### src/rtl/expr_eval.sv
// rtl/expr_eval.sv - streaming evaluator for digit expressions joined by '+' and '*'
// Optional feature macro: EXPR_EVAL_SUB_EN adds '-' as a signed operator with '+' precedence.
module expr_eval #(
    parameter int WIDTH = 16
) (
    input  logic             clk,
    input  logic             clr,
    input  logic [7:0]       in,
    input  logic             in_valid,
    output logic [WIDTH-1:0] value,
    output logic             ok,
    output logic             err,
    output logic             ovf
);

    localparam int W2 = 2 * WIDTH;

`ifdef EXPR_EVAL_SUB_EN
    typedef enum logic [2:0] {S_EMPTY, S_NUM, S_OPADD, S_OPMUL, S_OPSUB, S_DEAD} state_t;
`else
    typedef enum logic [2:0] {S_EMPTY, S_NUM, S_OPADD, S_OPMUL, S_DEAD} state_t;
`endif

    state_t           state_q, state_d;
    logic [WIDTH-1:0] sum_q, sum_d;
    logic [WIDTH-1:0] term_q, term_d;
    logic [WIDTH-1:0] value_q, value_d;
    logic             ok_q, err_q, ovf_q, ovf_d;

    // Widen to the double-width working precision (sign-extended when '-' is enabled).
    function automatic logic [W2-1:0] ext(input logic [WIDTH-1:0] x);
`ifdef EXPR_EVAL_SUB_EN
        return {{WIDTH{x[WIDTH-1]}}, x};
`else
        return {{WIDTH{1'b0}}, x};
`endif
    endfunction

    function automatic logic fits(input logic [W2-1:0] r);
`ifdef EXPR_EVAL_SUB_EN
        return r[W2-1:WIDTH] == {WIDTH{r[WIDTH-1]}};
`else
        return r[W2-1:WIDTH] == {WIDTH{1'b0}};
`endif
    endfunction

    logic             is_digit;
    logic [WIDTH-1:0] d_w;
    logic [W2-1:0]    d_x;
    logic [W2-1:0]    add_st, add_sd, mul_td, mul_sum;
`ifdef EXPR_EVAL_SUB_EN
    logic [W2-1:0]    sub_sd;
`endif

    // ASCII '0'..'9' carry their numeric value in the low nibble.
    assign is_digit = (in >= 8'h30) && (in <= 8'h39);
    assign d_w      = {{(WIDTH-4){1'b0}}, in[3:0]};
    assign d_x      = {{(W2-4){1'b0}}, in[3:0]};
    assign add_st   = ext(sum_q) + ext(term_q);
    assign add_sd   = ext(sum_q) + d_x;
    assign mul_td   = ext(term_q) * d_x;
    assign mul_sum  = ext(sum_q) + ext(mul_td[WIDTH-1:0]);
`ifdef EXPR_EVAL_SUB_EN
    assign sub_sd   = ext(sum_q) - d_x;
`endif

    always_comb begin
        state_d = state_q;
        sum_d   = sum_q;
        term_d  = term_q;
        value_d = value_q;
        ovf_d   = ovf_q;
        if (in_valid) begin
            case (state_q)
                S_EMPTY: begin
                    if (is_digit) begin
                        state_d = S_NUM;
                        term_d  = d_w;
                        sum_d   = '0;
                        value_d = d_w;
                    end else begin
                        state_d = S_DEAD;
                    end
                end
                S_NUM: begin
                    if (in == 8'h2B) begin
                        state_d = S_OPADD;
                        sum_d   = add_st[WIDTH-1:0];
                        term_d  = '0;
                        ovf_d   = ovf_q | ~fits(add_st);
`ifdef EXPR_EVAL_SUB_EN
                    end else if (in == 8'h2D) begin
                        state_d = S_OPSUB;
                        sum_d   = add_st[WIDTH-1:0];
                        term_d  = '0;
                        ovf_d   = ovf_q | ~fits(add_st);
`endif
                    end else if (in == 8'h2A) begin
                        state_d = S_OPMUL;
                    end else begin
                        state_d = S_DEAD;
                    end
                end
                S_OPADD: begin
                    if (is_digit) begin
                        state_d = S_NUM;
                        term_d  = d_w;
                        value_d = add_sd[WIDTH-1:0];
                        ovf_d   = ovf_q | ~fits(add_sd);
                    end else begin
                        state_d = S_DEAD;
                    end
                end
`ifdef EXPR_EVAL_SUB_EN
                S_OPSUB: begin
                    if (is_digit) begin
                        state_d = S_NUM;
                        term_d  = '0 - d_w;
                        value_d = sub_sd[WIDTH-1:0];
                        ovf_d   = ovf_q | ~fits(sub_sd);
                    end else begin
                        state_d = S_DEAD;
                    end
                end
`endif
                S_OPMUL: begin
                    if (is_digit) begin
                        state_d = S_NUM;
                        term_d  = mul_td[WIDTH-1:0];
                        value_d = mul_sum[WIDTH-1:0];
                        ovf_d   = ovf_q | ~fits(mul_td) | ~fits(mul_sum);
                    end else begin
                        state_d = S_DEAD;
                    end
                end
                default: state_d = S_DEAD;
            endcase
        end
    end

    always_ff @(posedge clk or posedge clr) begin
        if (clr) begin
            state_q <= S_EMPTY;
            sum_q   <= '0;
            term_q  <= '0;
            value_q <= '0;
            ok_q    <= 1'b0;
            err_q   <= 1'b0;
            ovf_q   <= 1'b0;
        end else begin
            state_q <= state_d;
            sum_q   <= sum_d;
            term_q  <= term_d;
            value_q <= value_d;
            ok_q    <= (state_d == S_NUM);
            err_q   <= (state_d == S_DEAD);
            ovf_q   <= ovf_d;
        end
    end

    assign value = value_q;
    assign ok    = ok_q;
    assign err   = err_q;
    assign ovf   = ovf_q;

endmodule

### config.mk
export PLATFORM = asap7
export DESIGN_NAME = expr_eval
export DESIGN_NICKNAME = d
export VERILOG_FILES = /design/src/rtl/expr_eval.sv
export SDC_FILE = /design/constraint.sdc
export NUM_CORES = 1
export LEC_CHECK = 0
export BUFFER_PORTS_ARGS = -buffer_cell BUFx2_ASAP7_75t_R
export CAP_MARGIN = 20
export CORE_ASPECT_RATIO = 1.4
export CORE_UTILIZATION = 50
export CORNER = TC
export CTS_CLUSTER_SIZE = 16
export DETAILED_ROUTE_END_ITERATION = 16
export PLACE_DENSITY = 0.66
export SKIP_LAST_GASP = 1
export SYNTH_ARGS = -nofsm -noshare
export SYNTH_HDL_FRONTEND = slang
export SYNTH_SLANG_ARGS = --single-unit
### constraint.sdc
# times in ps, capacitances in fF
create_clock -name clk -period 1905 [get_ports clk]
set_clock_uncertainty 10 [all_clocks]
set_input_delay 285.75 -clock clk [delete_from_list [all_inputs] [get_ports clk]]
set_output_delay 285.75 -clock clk [all_outputs]
set_load 2 [all_outputs]
==> summary.txt, run 1 <==
GRT
  • Total overflow reported by the global router: 0
  • Pin count of the biggest net entering global routing: 55
  • Global-route wire length before repair: 2980 um
  • Via count of the first global-routing pass: 6013
  • Combined global-route utilization of all metal layers: 0.0971

Route
  • Iteration count of the initial detailed-routing pass: 4
  • Vias per cell: 7.25
  • DRC violations left: 0
  • Total vias in the final route: 6326
  • Detailed-route wire length: 1870 um
  • Final ANT Viol Nets: 0
  • WL/cell: 2.14 um
  • Detailed Route Iter0 Violations: 138

Finish
  • Diode insertion count for antenna repair: 0
  • Filler Cells Inserted: 954
  • Commonest cells after routing, fill and taps aside: INVx1, AND2x2, AO21x1, DFFASRHQNx1, TIEHIx1
  • Final nets: 804
  • Area of all placed cells without fillers: 94.8 um^2
  • Area growth syn-to-layout: 6.52%
  • Area taken by flip-flops and latches: 20.5 um^2
  • Area taken by multi-input logic gates: 61.2 um^2
  • Leading cell type in the layout, fill and taps excluded: INVx1
  • Ratio of cells with drive above 1 in the final layout: 0.412

Timing
  • Final Hold Fails: 0
  • Unrepaired setup endpoints after global routing: false
  • Headroom to the max-slew limit: 0.379
  • Period utilization: 0.539
  • Worst-case setup margin in the final layout: 879 ps
  • Count of final setup violators: 0
  • Minimum period implied by the final worst setup slack: 1026 ps
  • Slew at the pin with the worst max-slew slack: 199 ps
  • Setup tns final: 0 ps
  • Pins over their slew limit: 0
  • Maximum clock rate: 974 MHz

Min path
  • Hold Crit Depth: 1
  • Hold crit path type: flop to flop
  • Worst Hold End: term_q[14]$_DFFE_PP0P_
  • Beginning of the worst hold path: term_q[14]$_DFFE_PP0P_

Logic synthesis
  • Synth Warn #: 1
  • Number of distinct library cells after synthesis: 41
  • Async set or reset register ratio after synthesis: 1.00
  • Proportion of synthesized chip area in sequential cells: 0.230
  • Flip-flop and latch count after synthesis: 54
  • Synthesized area per cell: 0.126 um^2
  • Post-synthesis instance total: 705
  • Prevailing post-synth register cell: DFFASRHQNx1
  • Post-synthesis instance area: 89.0 um^2

Floorplan
  • Total core area: 176 um^2
  • Starting density of the core: 0.506
  • Die Span Y: 17.8 um
  • Total Die Area: 236 um^2
  • Site Rows: 58
  • Chip width: 13.3 um
  • I/O pin total: 30

Power and ir drop
  • Switching Share: 0.430
  • Pint: 83.9 uW
  • Largest voltage drop on the vdd net: 0.00131 V
  • Sequential fraction of design power: 0.157
  • Combinational cell fraction of total power: 0.723
  • Power per Cell Area: 1550 nW/um^2
  • Total power after layout: 147 uW
  • Leakage power summed over all cells: 77.7 nW
  • Psw: 63.4 uW
  • Power share of the clock group: 0.121

Worst setup path
  • End of the worst register-to-register path: value[14]$_DFFE_PP0P_
  • Highest net fanout along the worst path: 20
  • Data arrival time at the worst-slack endpoint: 1058 ps
  • Category of the critical setup timing path: input pin to flop
  • R2R cell count: 19
  • Setup slack on the worst flop-to-flop path: 981 ps
  • Worst EP required: 1937 ps
  • Endpoint kind of the worst setup timing path: flop
  • Launching point of the worst reg2reg path: term_q[0]$_DFFE_PP0P_
  • CP Launch Type: input pin

Clocking
  • Root Buffer Master: BUFx4
  • TritonCTS clock tree: done
  • Count of clock tree sinks: 54
  • Number of buffers inserted by post-CTS setup repair: 0
  • Clock transition at path regs: 33 ps
  • Clk Latency, worst-skew pair: 62 ps
  • Maximum level of the CTS H-tree: 2
  • Number of buffers inserted during clock tree synthesis: 5
  • Cells resized by post-CTS repair: 0
  • CTS Buffer Depth: 2
  • Cts hold-fix bufs: 0

Placed design
  • Placed inst area: 94.1 um^2
  • HPWL reported at the end of detailed placement: 1460 um
  • Port Buf Inserts: 29
  • Dpl ws: 814 ps
  • Weighted congestion reported at the end of routability-driven placement: 0.543

Job
  • Number of max-cap violations: 0

Status
  • Outcome: finished clean
## cells in the mapped netlist, types with 2 or more instances
cell,number,area [um^2]
OR2x2,17,1.49
NAND2x1,14,1.22
XOR2x2,14,2.25
OA221x2,3,0.700
AO22x1,3,0.394
AO221x1,6,0.875
INVx1,98,4.29
MAJx2,30,3.94
AND2x2,90,7.87
AO222x2,2,0.350
OR3x1,15,1.31
DFFASRHQNx1,54,20.5
FAx1,36,7.35
BUFx3,2,0.175
OA31x2,5,1.09
OA21x2,30,3.06
AO32x1,7,0.816
AO21x1,54,4.72
OA22x2,8,1.17
NOR2x1,10,0.875
OA211x2,16,1.87
OAI22x1,20,2.92
AND3x1,29,2.54
AOI21x1,7,0.816
AO31x2,2,0.467
OR4x1,5,0.510
AOI211x1,2,0.350
INVx2,3,0.175
OAI21x1,26,3.03
BUFx2,35,2.55
AND4x1,4,0.408
OR2x4,2,0.233
XNOR2x2,48,7.70
## routing by layer
metal,part of all wire,wire [um],up-vias,global-route usage
M7,0,0,-,0
M1,-,-,2338,-
M3,0.58,1080,313,0.234
M6,0,0,0,0
M4,0.068,128,30,0.00904
M5,0.024,45,0,0.0204
M2,0.33,615,3645,0.202
## kinds of logic (layout without fill, tap and decap cells)
| group | count (synthesis) | count (layout) | synth area share |
|---|---|---|---|
| compound gates | 192 | 192 | 0.256 |
| simple gates | 190 | 190 | 0.191 |
| buf+inv | 139 | 138 | 0.0824 |
| fa+ha+maj | 67 | 67 | 0.128 |
| xor+xnor | 62 | 62 | 0.112 |
| flops | 54 | 54 | 0.230 |
| other cells | 1 | 54 | 0.000491 |
## sequential cells by signal (all words and copies together), names as in the netlist
name	flops
state_q	3
ok	1
term_q	16
ovf	1
value	16
err	1
sum_q	16
## through the flow
stage,hold slack (ps),utilization,cells
floorplan,51.0,-,758
global placement,53.8,0.535,866
detailed placement,54.3,0.535,866
CTS,53.1,0.539,873
global route,55.3,0.539,873
finish,53.1,0.539,873
## power groups by stage
stage	Sequential, mW	Combinational [mW]	Clock, mW
floorplan	0.0240	0.0977	0
detailed placement	0.0240	0.106	0
finish	0.0231	0.107	0.0178
global placement	0.0240	0.105	0
CTS	0.0231	0.106	0.0178
global route	0.0231	0.111	0.0188
## worst max-delay path, stage by stage
cell,delay [ps]
BUFx2,43
AND2x2,38
FAx1,38
INVx1,20
FAx1,81
INVx1,26
FAx1,98
FAx1,56
FAx1,46
FAx1,47
INVx1,20
MAJx2,34
MAJx2,33
OA211x2,33
AO221x1,35
AO222x2,54
AOI21x1,14
OA21x2,23
OA31x2,25
## worst max-delay path by stage
stage          depth (start not counted)                    end  slack, ps   from
6_report                              19  value[14]$_DFFE_PP0P_        879  in[3]
5_1_grt                               19  value[14]$_DFFE_PP0P_        848  in[3]
4_1_cts                               19  value[14]$_DFFE_PP0P_        878  in[3]
3_5_place_dp                          19  value[14]$_DFFE_PP0P_        814  in[3]
3_3_place_gp                          19  value[14]$_DFFE_PP0P_        832  in[2]
2_1_floorplan                         20        ovf$_DFFE_PP0P_        877  in[2]
## layout make-up
| type | count | share of cell area |
|---|---|---|
| Multi-Input combinational cell | 511 | 0.645 |
| Sequential cell | 54 | 0.216 |
| Inverter | 101 | 0.0472 |
| Tap cell | 116 | 0.0357 |
| Tie cell | 54 | 0.0249 |
| Timing Repair Buffer | 30 | 0.0232 |
| Clock buffer | 6 | 0.00723 |
| Clock inverter | 1 | 0.000769 |
No activity file was read; power rests on OpenSTA's default activity.
==> run 2, diff against run 1 <==
- clock period: 1905 -> 1035 ps (I/O delays scaled with it)
==> run 2 against run 1 <==
  * Sequential cell count is the same
  * Routed wire length is 1.8% lower
  * First-iteration DRC count is 1.4% higher
  * Die area did not move
  * Register-to-register slack worse by 830 ps
  * Via count down 2.1%
  * Global-route usage is 0.17 points lower
  * Critical path depth is the same
  * Setup slack got worse by 740 ps
  * Clock power grew 89%
  * Largest cell class unchanged
  * Critical endpoint unchanged
==> summary.txt, run 2 (synthesis results as in run 1) <==
Route
  • Detailed-route wire length: 1840 um (was 1870 um)
  • WL/cell: 2.10 um (was 2.14 um)
  • Final ANT Viol Nets: 0 (unchanged)
  • Total vias in the final route: 6196 (was 6326)
  • DRC violations left: 0 (unchanged)
  • Vias per cell: 7.07 (was 7.25)
  • Iteration count of the initial detailed-routing pass: 4 (unchanged)
  • Detailed Route Iter0 Violations: 140 (was 138)

Min path
  • Hold crit path type: flop to flop (unchanged)
  • Hold Crit Depth: 1 (unchanged)

Clocking
  • TritonCTS clock tree: done (unchanged)
  • Count of clock tree sinks: 54 (unchanged)
  • Root Buffer Master: BUFx4 (unchanged)
  • Cts hold-fix bufs: 0 (unchanged)
  • Number of buffers inserted by post-CTS setup repair: 0 (unchanged)
  • CTS Buffer Depth: 2 (unchanged)
  • Maximum level of the CTS H-tree: 2 (unchanged)
  • Clock transition at path regs: 30 ps (was 33 ps)
  • Cells resized by post-CTS repair: 0 (unchanged)
  • Clk Latency, worst-skew pair: 61 ps (was 62 ps)
  • Number of buffers inserted during clock tree synthesis: 5 (unchanged)

Job
  • Number of max-cap violations: 0 (unchanged)

Timing
  • Count of final setup violators: 0 (unchanged)
  • Minimum period implied by the final worst setup slack: 898 ps
  • Worst hold slack: 54.6 ps (was 53.1 ps)
  • Period utilization: 0.867
  • Final Hold Fails: 0 (unchanged)
  • Headroom to the max-slew limit: 0.370 (was 0.379)
  • Setup tns final: 0 ps (unchanged)
  • Maximum clock rate: 1110 MHz
  • Unrepaired setup endpoints after global routing: false (unchanged)
  • Pins over their slew limit: 0 (unchanged)
  • Slew at the pin with the worst max-slew slack: 202 ps (was 199 ps)

Worst setup path
  • Buf/Inv on CP: 4 (unchanged)
  • CP Launch Type: input pin (unchanged)
  • Worst EP required: 1068 ps (was 1937 ps)
  • Endpoint kind of the worst setup timing path: flop (unchanged)
  • Largest stage delay on the critical path: 101 ps (was 98 ps)
  • Ordered cell list for the critical path: BUFx2, AND2x2, FAx1, INVx1, FAx1, INVx1, FAx1, FAx1, FAx1, FAx1, INVx1, MAJx2, MAJx2, OA211x2, AO221x1, AO222x2, AOI21x1, OA21x2, OA31x2 (unchanged)
  • WP depth: 19 (unchanged)
  • Highest net fanout along the worst path: 22 (was 20)
  • Standard cell with the maximum stage delay on the critical path: FAx1 (unchanged)
  • CP delay by family, top: adder cells (unchanged)
  • Data arrival time at the worst-slack endpoint: 930 ps (was 1058 ps)
  • R2R cell count: 20 (was 19)
  • Category of the critical setup timing path: input pin to flop (unchanged)
  • Most frequent cell on the critical path: FAx1 (unchanged)

Finish
  • Final nets: 806 (was 804)
  • Area taken by multi-input logic gates: 61.2 um^2 (unchanged)
  • Area taken by flip-flops and latches: 20.5 um^2 (unchanged)
  • Area growth syn-to-layout: 6.80% (was 6.52%)
  • Ratio of cells with drive above 1 in the final layout: 0.414 (was 0.412)
  • Filler Cells Inserted: 983 (was 954)
  • Commonest cells after routing, fill and taps aside: INVx1, AND2x2, AO21x1, DFFASRHQNx1, TIEHIx1 (unchanged)
  • Leading cell type in the layout, fill and taps excluded: INVx1 (unchanged)
  • Diode insertion count for antenna repair: 0 (unchanged)

Placed design
  • Weighted congestion reported at the end of routability-driven placement: 0.548 (was 0.543)
  • Port Buf Inserts: 29 (unchanged)
  • HPWL reported at the end of detailed placement: 1440 um (was 1460 um)

Floorplan
  • I/O pin total: 30 (unchanged)
  • Die Span Y: 17.8 um (unchanged)
  • Chip width: 13.3 um (unchanged)
  • Starting density of the core: 0.506 (unchanged)
  • Total Die Area: 236 um^2 (unchanged)
  • Total core area: 176 um^2 (unchanged)
  • Site Rows: 58 (unchanged)

Power and ir drop
  • Leakage power summed over all cells: 78.1 nW (was 77.7 nW)
  • Power per Cell Area: 2860 nW/um^2 (was 1550 nW/um^2)
  • Largest voltage drop on the vdd net: 0.00197 V (was 0.00131 V)

Status
  • Outcome: finished clean (unchanged)

GRT
  • Combined global-route utilization of all metal layers: 0.0954 (was 0.0971)
  • Via count of the first global-routing pass: 5924 (was 6013)
  • Total overflow reported by the global router: 0 (unchanged)
  • Pin count of the biggest net entering global routing: 55 (unchanged)
  • Global-route wire length before repair: 2940 um (was 2980 um)
-- run 2: cell count changes in the layout (fill, tap and decap cells not counted) --
cell   previous run  this run
BUFx3             1         3
INVx3             1         2
-- run 2: routing by layer --
layer / part of all wire / track usage / wire [um] / vias up
M7: 0 / 0 / 0 / -
M6: 0 / 0 / 0 / 0
M5: 0.017 / 0.0170 / 31 / 0
M4: 0.055 / 0.00787 / 101 / 22
M3: 0.59 / 0.234 / 1080 / 243
M2: 0.34 / 0.197 / 622 / 3588
M1: - / - / - / 2343
-- run 2: final cells by class --
type                            count  area share
Tie cell                           54      0.0248
Multi-Input combinational cell    511       0.643
Inverter                          101      0.0471
Clock buffer                        6     0.00721
Clock inverter                      2     0.00153
Sequential cell                    54       0.215
Tap cell                          116      0.0356
Timing Repair Buffer               32      0.0250
-- run 2: path summary, 6_finish.rpt --
kind | endpoint | start | slack [ps]
setup reg to reg | value[14]$_DFFE_PP0P_ | term_q[0]$_DFFE_PP0P_ | 151
hold / removal | term_q[14]$_DFFE_PP0P_ | term_q[14]$_DFFE_PP0P_ | 55
setup / recovery | value[14]$_DFFE_PP0P_ | in[2] | 137
max in group asynchronous | sum_q[8]$_DFFE_PP0P_ | clr | 838
hold reg to reg | term_q[14]$_DFFE_PP0P_ | term_q[14]$_DFFE_PP0P_ | 55
min in group asynchronous | ok$_DFF_PP0_ | clr | 127
-- run 2: worst register-to-register path, delay by kind of cell (launching register included) --
| family | cells | stage delay [ps] |
|---|---|---|
| DFF | 1 | 60 |
| buffers and inverters | 5 | 138 |
| adders and majority gates | 8 | 438 |
| AOI/OAI and AO/OA | 6 | 186 |
| and+or+nand+nor | 1 | 34 |
-- run 2: power by group --
group | switching, mW | leakage [nW] | internal (mW)
sequential | 0 | 9.39 | 0.0425
combinational | 0.0963 | 67.7 | 0.0995
clock | 0.0207 | 0.989 | 0.0129
-- run 2: per-stage QoR --
stage	instances	area, um^2	utilization	power [mW]	setup slack [ps]
after global routing	876	95.1	0.540	0.281	110
after detailed placement	868	94.2	0.536	0.239	70.9
after global placement	868	94.2	0.536	0.237	90.6
after floorplan	758	91.3	-	0.224	138
final	876	95.1	0.540	0.272	137
after CTS	876	95.1	0.540	0.272	135
==> run 3, diff against run 2 <==
- ABC_AREA: not set -> 1
- REMOVE_ABC_BUFFERS: not set -> 1
- SLEW_MARGIN: not set -> 0
==> run 3 against run 2 <==
  * Area after synthesis grew 9.4%
  * Register-to-register slack gained 62 ps
  * Largest power group unchanged
  * Die area grew 8.2%
==> summary.txt, run 3 <==
Floorplan
  • I/O pin total: 30 (unchanged)
  • Starting density of the core: 0.513 (was 0.506)
  • Chip width: 13.8 um (was 13.3 um)
  • Site Rows: 60 (was 58)
  • Total Die Area: 255 um^2 (was 236 um^2)
  • Total core area: 190 um^2 (was 176 um^2)
  • Die Span Y: 18.5 um (was 17.8 um)

Timing
  • Maximum clock rate: 1150 MHz (was 1110 MHz)
  • Final Hold Fails: 0 (unchanged)
  • Worst-case setup margin in the final layout: 162 ps (was 137 ps)
  • Headroom to the max-slew limit: 0.199 (was 0.370)
  • Pins over their slew limit: 0 (unchanged)
  • Period utilization: 0.843 (was 0.867)
  • Slew at the pin with the worst max-slew slack: 256 ps (was 202 ps)
  • Worst hold slack: 47.6 ps (was 54.6 ps)
  • Count of final setup violators: 0 (unchanged)
  • Setup tns final: 0 ps (unchanged)
  • Unrepaired setup endpoints after global routing: false (unchanged)
  • Minimum period implied by the final worst setup slack: 873 ps (was 898 ps)

Power and ir drop
  • Psw: 254 uW (was 117 uW)
  • Combinational cell fraction of total power: 0.767 (was 0.720)
  • Switching Share: 0.554 (was 0.430)
  • Pint: 204 uW (was 155 uW)
  • Largest voltage drop on the vdd net: 0.00132 V (was 0.00197 V)
  • Power share of the clock group: 0.073 (was 0.124)
  • Total power after layout: 459 uW (was 272 uW)
  • Sequential fraction of design power: 0.160 (was 0.156)
  • Leakage power summed over all cells: 75.8 nW (was 78.1 nW)
  • Power per Cell Area: 4470 nW/um^2 (was 2860 nW/um^2)

Logic synthesis
  • Adder and majority gate portion of the synthesized area: 0.0781 (was 0.128)
  • Flip-flop and latch count after synthesis: 54 (unchanged)
  • Proportion of synthesized chip area in sequential cells: 0.210 (was 0.230)
  • Prevailing post-synth register cell: DFFASRHQNx1 (unchanged)
  • Top-area cell type share of the netlist area: 0.210 (was 0.230)
  • Combinational family with the most area after synthesis: simple AND/OR/NAND/NOR gates (was compound AO/OA/AOI/OAI gates)
  • Synthesized area per cell: 0.113 um^2 (was 0.126 um^2)
  • Leading cell types by count after synthesis: INVx1, NOR2x1, NAND2x1 (was INVx1, AND2x2, AO21x1, DFFASRHQNx1, XNOR2x2)
  • Async set or reset register ratio after synthesis: 1.00 (unchanged)
  • Synthesized-area fraction occupied by xor and xnor cells: 0.0477 (was 0.112)
  • Number of distinct library cells after synthesis: 42 (was 41)
  • Synthesized-area fraction occupied by and/or/nand/nor cells: 0.322 (was 0.191)
  • Top cell type by total area after synthesis: DFFASRHQNx1 (unchanged)
  • Compound-gate portion of the synthesized area: 0.226 (was 0.256)
  • Synth top area cells: DFFASRHQNx1, NOR2x1, FAx1 (was DFFASRHQNx1, AND2x2, XNOR2x2)
  • Leading cell type by number of instances after synthesis: INVx1 (unchanged)
  • Post-synthesis instance area: 97.4 um^2 (was 89.0 um^2)
  • Synth Warn #: 1 (unchanged)
  • Post-synthesis instance total: 863 (was 705)

Finish
  • Final nets: 960 (was 806)
  • Area growth syn-to-layout: 5.46% (was 6.80%)
  • Diode insertion count for antenna repair: 0 (unchanged)
  • Filler Cells Inserted: 1163 (was 983)
  • Area taken by multi-input logic gates: 65.6 um^2 (was 61.2 um^2)
  • Commonest cells after routing, fill and taps aside: INVx1, NOR2x1, NAND2x1, DFFASRHQNx1, TIEHIx1 (was INVx1, AND2x2, AO21x1, DFFASRHQNx1, TIEHIx1)
  • Ratio of cells with drive above 1 in the final layout: 0.171 (was 0.414)
  • Final core occ: 0.541 (was 0.540)
  • Area taken by flip-flops and latches: 20.5 um^2 (unchanged)
  • Leading cell type in the layout, fill and taps excluded: INVx1 (unchanged)

Worst setup path
  • Worst EP required: 1070 ps (was 1068 ps)
  • Category of the critical setup timing path: input pin to flop (unchanged)
  • Largest stage delay on the critical path: 109 ps (was 101 ps)
  • Most frequent cell on the critical path: FAx1 (unchanged)
  • Highest net fanout along the worst path: 17 (was 22)
  • Endpoint kind of the worst setup timing path: flop (unchanged)
  • Standard cell with the maximum stage delay on the critical path: FAx1 (unchanged)
  • Ordered cell list for the critical path: BUFx2, INVx1, BUFx3, NOR2x1, FAx1, INVx1, FAx1, INVx1, FAx1, FAx1, FAx1, FAx1, AO21x1, NAND2x1, AOI21x1, OAI21x1, OA21x2, AOI21x1, OAI21x1, AOI21x1 (was BUFx2, AND2x2, FAx1, INVx1, FAx1, INVx1, FAx1, FAx1, FAx1, FAx1, INVx1, MAJx2, MAJx2, OA211x2, AO221x1, AO222x2, AOI21x1, OA21x2, OA31x2)
  • Data arrival time at the worst-slack endpoint: 907 ps (was 930 ps)
  • CP Launch Type: input pin (unchanged)

Min path
  • Hold crit path type: flop to flop (unchanged)

Clocking
  • TritonCTS clock tree: done (unchanged)
  • Cts hold-fix bufs: 0 (unchanged)
  • CTS Buffer Depth: 2 (unchanged)
  • Number of buffers inserted by post-CTS setup repair: 0 (unchanged)
  • Maximum level of the CTS H-tree: 2 (unchanged)
  • Cells resized by post-CTS repair: 0 (unchanged)
  • Count of clock tree sinks: 54 (unchanged)
  • Clk Latency, worst-skew pair: 64 ps (was 61 ps)
  • Number of buffers inserted during clock tree synthesis: 5 (unchanged)
  • Root Buffer Master: BUFx4 (unchanged)
  • Clock transition at path regs: 35 ps (was 30 ps)

GRT
  • Global-route wire length before repair: 3280 um (was 2940 um)
  • M4 Track Usage GR: 0.0162 (was 0.00787)
  • Combined global-route utilization of all metal layers: 0.100 (was 0.0954)
  • M3 capacity usage during global routing: 0.258 (was 0.234)
  • Via count of the first global-routing pass: 6604 (was 5924)
  • Most congested layer reported by global routing: M3 (unchanged)
  • Pin count of the biggest net entering global routing: 55 (unchanged)
  • Total overflow reported by the global router: 0 (unchanged)
  • Global routing M2 resource utilization: 0.190 (was 0.197)

Route
  • Detailed Route Iter0 Violations: 82 (was 140)
  • Total vias in the final route: 6860 (was 6196)
  • Vias per cell: 6.63 (was 7.07)
  • Detailed-route wire length: 2020 um (was 1840 um)
  • DRC violations left: 0 (unchanged)
  • Final ANT Viol Nets: 0 (unchanged)
  • Iteration count of the initial detailed-routing pass: 4 (unchanged)
  • WL/cell: 1.95 um (was 2.10 um)

Placed design
  • Dpl ws: 84.3 ps (was 70.9 ps)
  • Weighted congestion reported at the end of routability-driven placement: 0.569 (was 0.548)
  • HPWL reported at the end of detailed placement: 1680 um (was 1440 um)
  • Port Buf Inserts: 29 (unchanged)

Job
  • Number of max-cap violations: 0 (unchanged)

Status
  • Outcome: finished clean (unchanged)
-- run 3: cell type report --
| type | count | share of cell area |
|---|---|---|
| well taps | 120 | 0.0341 |
| clock buffers | 5 | 0.00497 |
| flip-flops and latches | 54 | 0.199 |
| multi-input cells | 599 | 0.638 |
| repair buffers | 30 | 0.0214 |
| inverters | 169 | 0.0759 |
| clock inverters | 3 | 0.00298 |
| tie cells | 54 | 0.0230 |
-- run 3: layer usage --
metal | wire, um | vias up
M1 | - | 2692
M2 | 653 | 3934
M3 | 1250 | 210
M4 | 95 | 24
M5 | 21 | 0
M6 | 0 | 0
M7 | 0 | -
-- run 3: logic make-up after synthesis --
| group | Yosys count |
|---|---|
| other cells | 1 |
| xor+xnor | 29 |
| flops | 54 |
| compound gates | 195 |
| buf+inv | 209 |
| simple gates | 337 |
| fa+ha+maj | 38 |
-- run 3: power groups by stage --
| stage | clock [mW] | combinational [mW] | sequential [mW] |
|---|---|---|---|
| CTS | 0.0342 | 0.353 | 0.0733 |
| global route | 0.0356 | 0.370 | 0.0742 |
| finish | 0.0335 | 0.352 | 0.0733 |
| global placement | 0 | 0.351 | 0.0749 |
| floorplan | 0 | 0.320 | 0.0705 |
| detailed placement | 0 | 0.353 | 0.0748 |
-- run 3: final timing paths --
path	start	end	slack [ps]	cells after the start
setup reg to reg	term_q[0]$_DFFE_PP0P_	value[12]$_DFFE_PP0P_	213	17
hold reg to reg	value[2]$_DFFE_PP0P_	value[2]$_DFFE_PP0P_	48	1
min in group asynchronous	clr	value[13]$_DFFE_PP0P_	134	2
max in group asynchronous	clr	term_q[5]$_DFFE_PP0P_	824	2
setup / recovery	in[3]	value[12]$_DFFE_PP0P_	162	20
hold / removal	value[2]$_DFFE_PP0P_	value[2]$_DFFE_PP0P_	48	1
-- run 3: through the flow --
stage | cell area [um^2] | instances
2_1_floorplan | 96.2 | 876
6_report | 103 | 1034
3_5_place_dp | 102 | 1026
3_3_place_gp | 102 | 1026
4_1_cts | 103 | 1034
5_1_grt | 103 | 1034
-- run 3: critical path: cells and delay by family --
kind / cells / cell delay [ps]
adder cells (fa/ha/maj): 6 / 414
AO/OA/AOI/OAI: 7 / 150
AND/OR/NAND/NOR: 2 / 40
buffers and inverters: 5 / 140
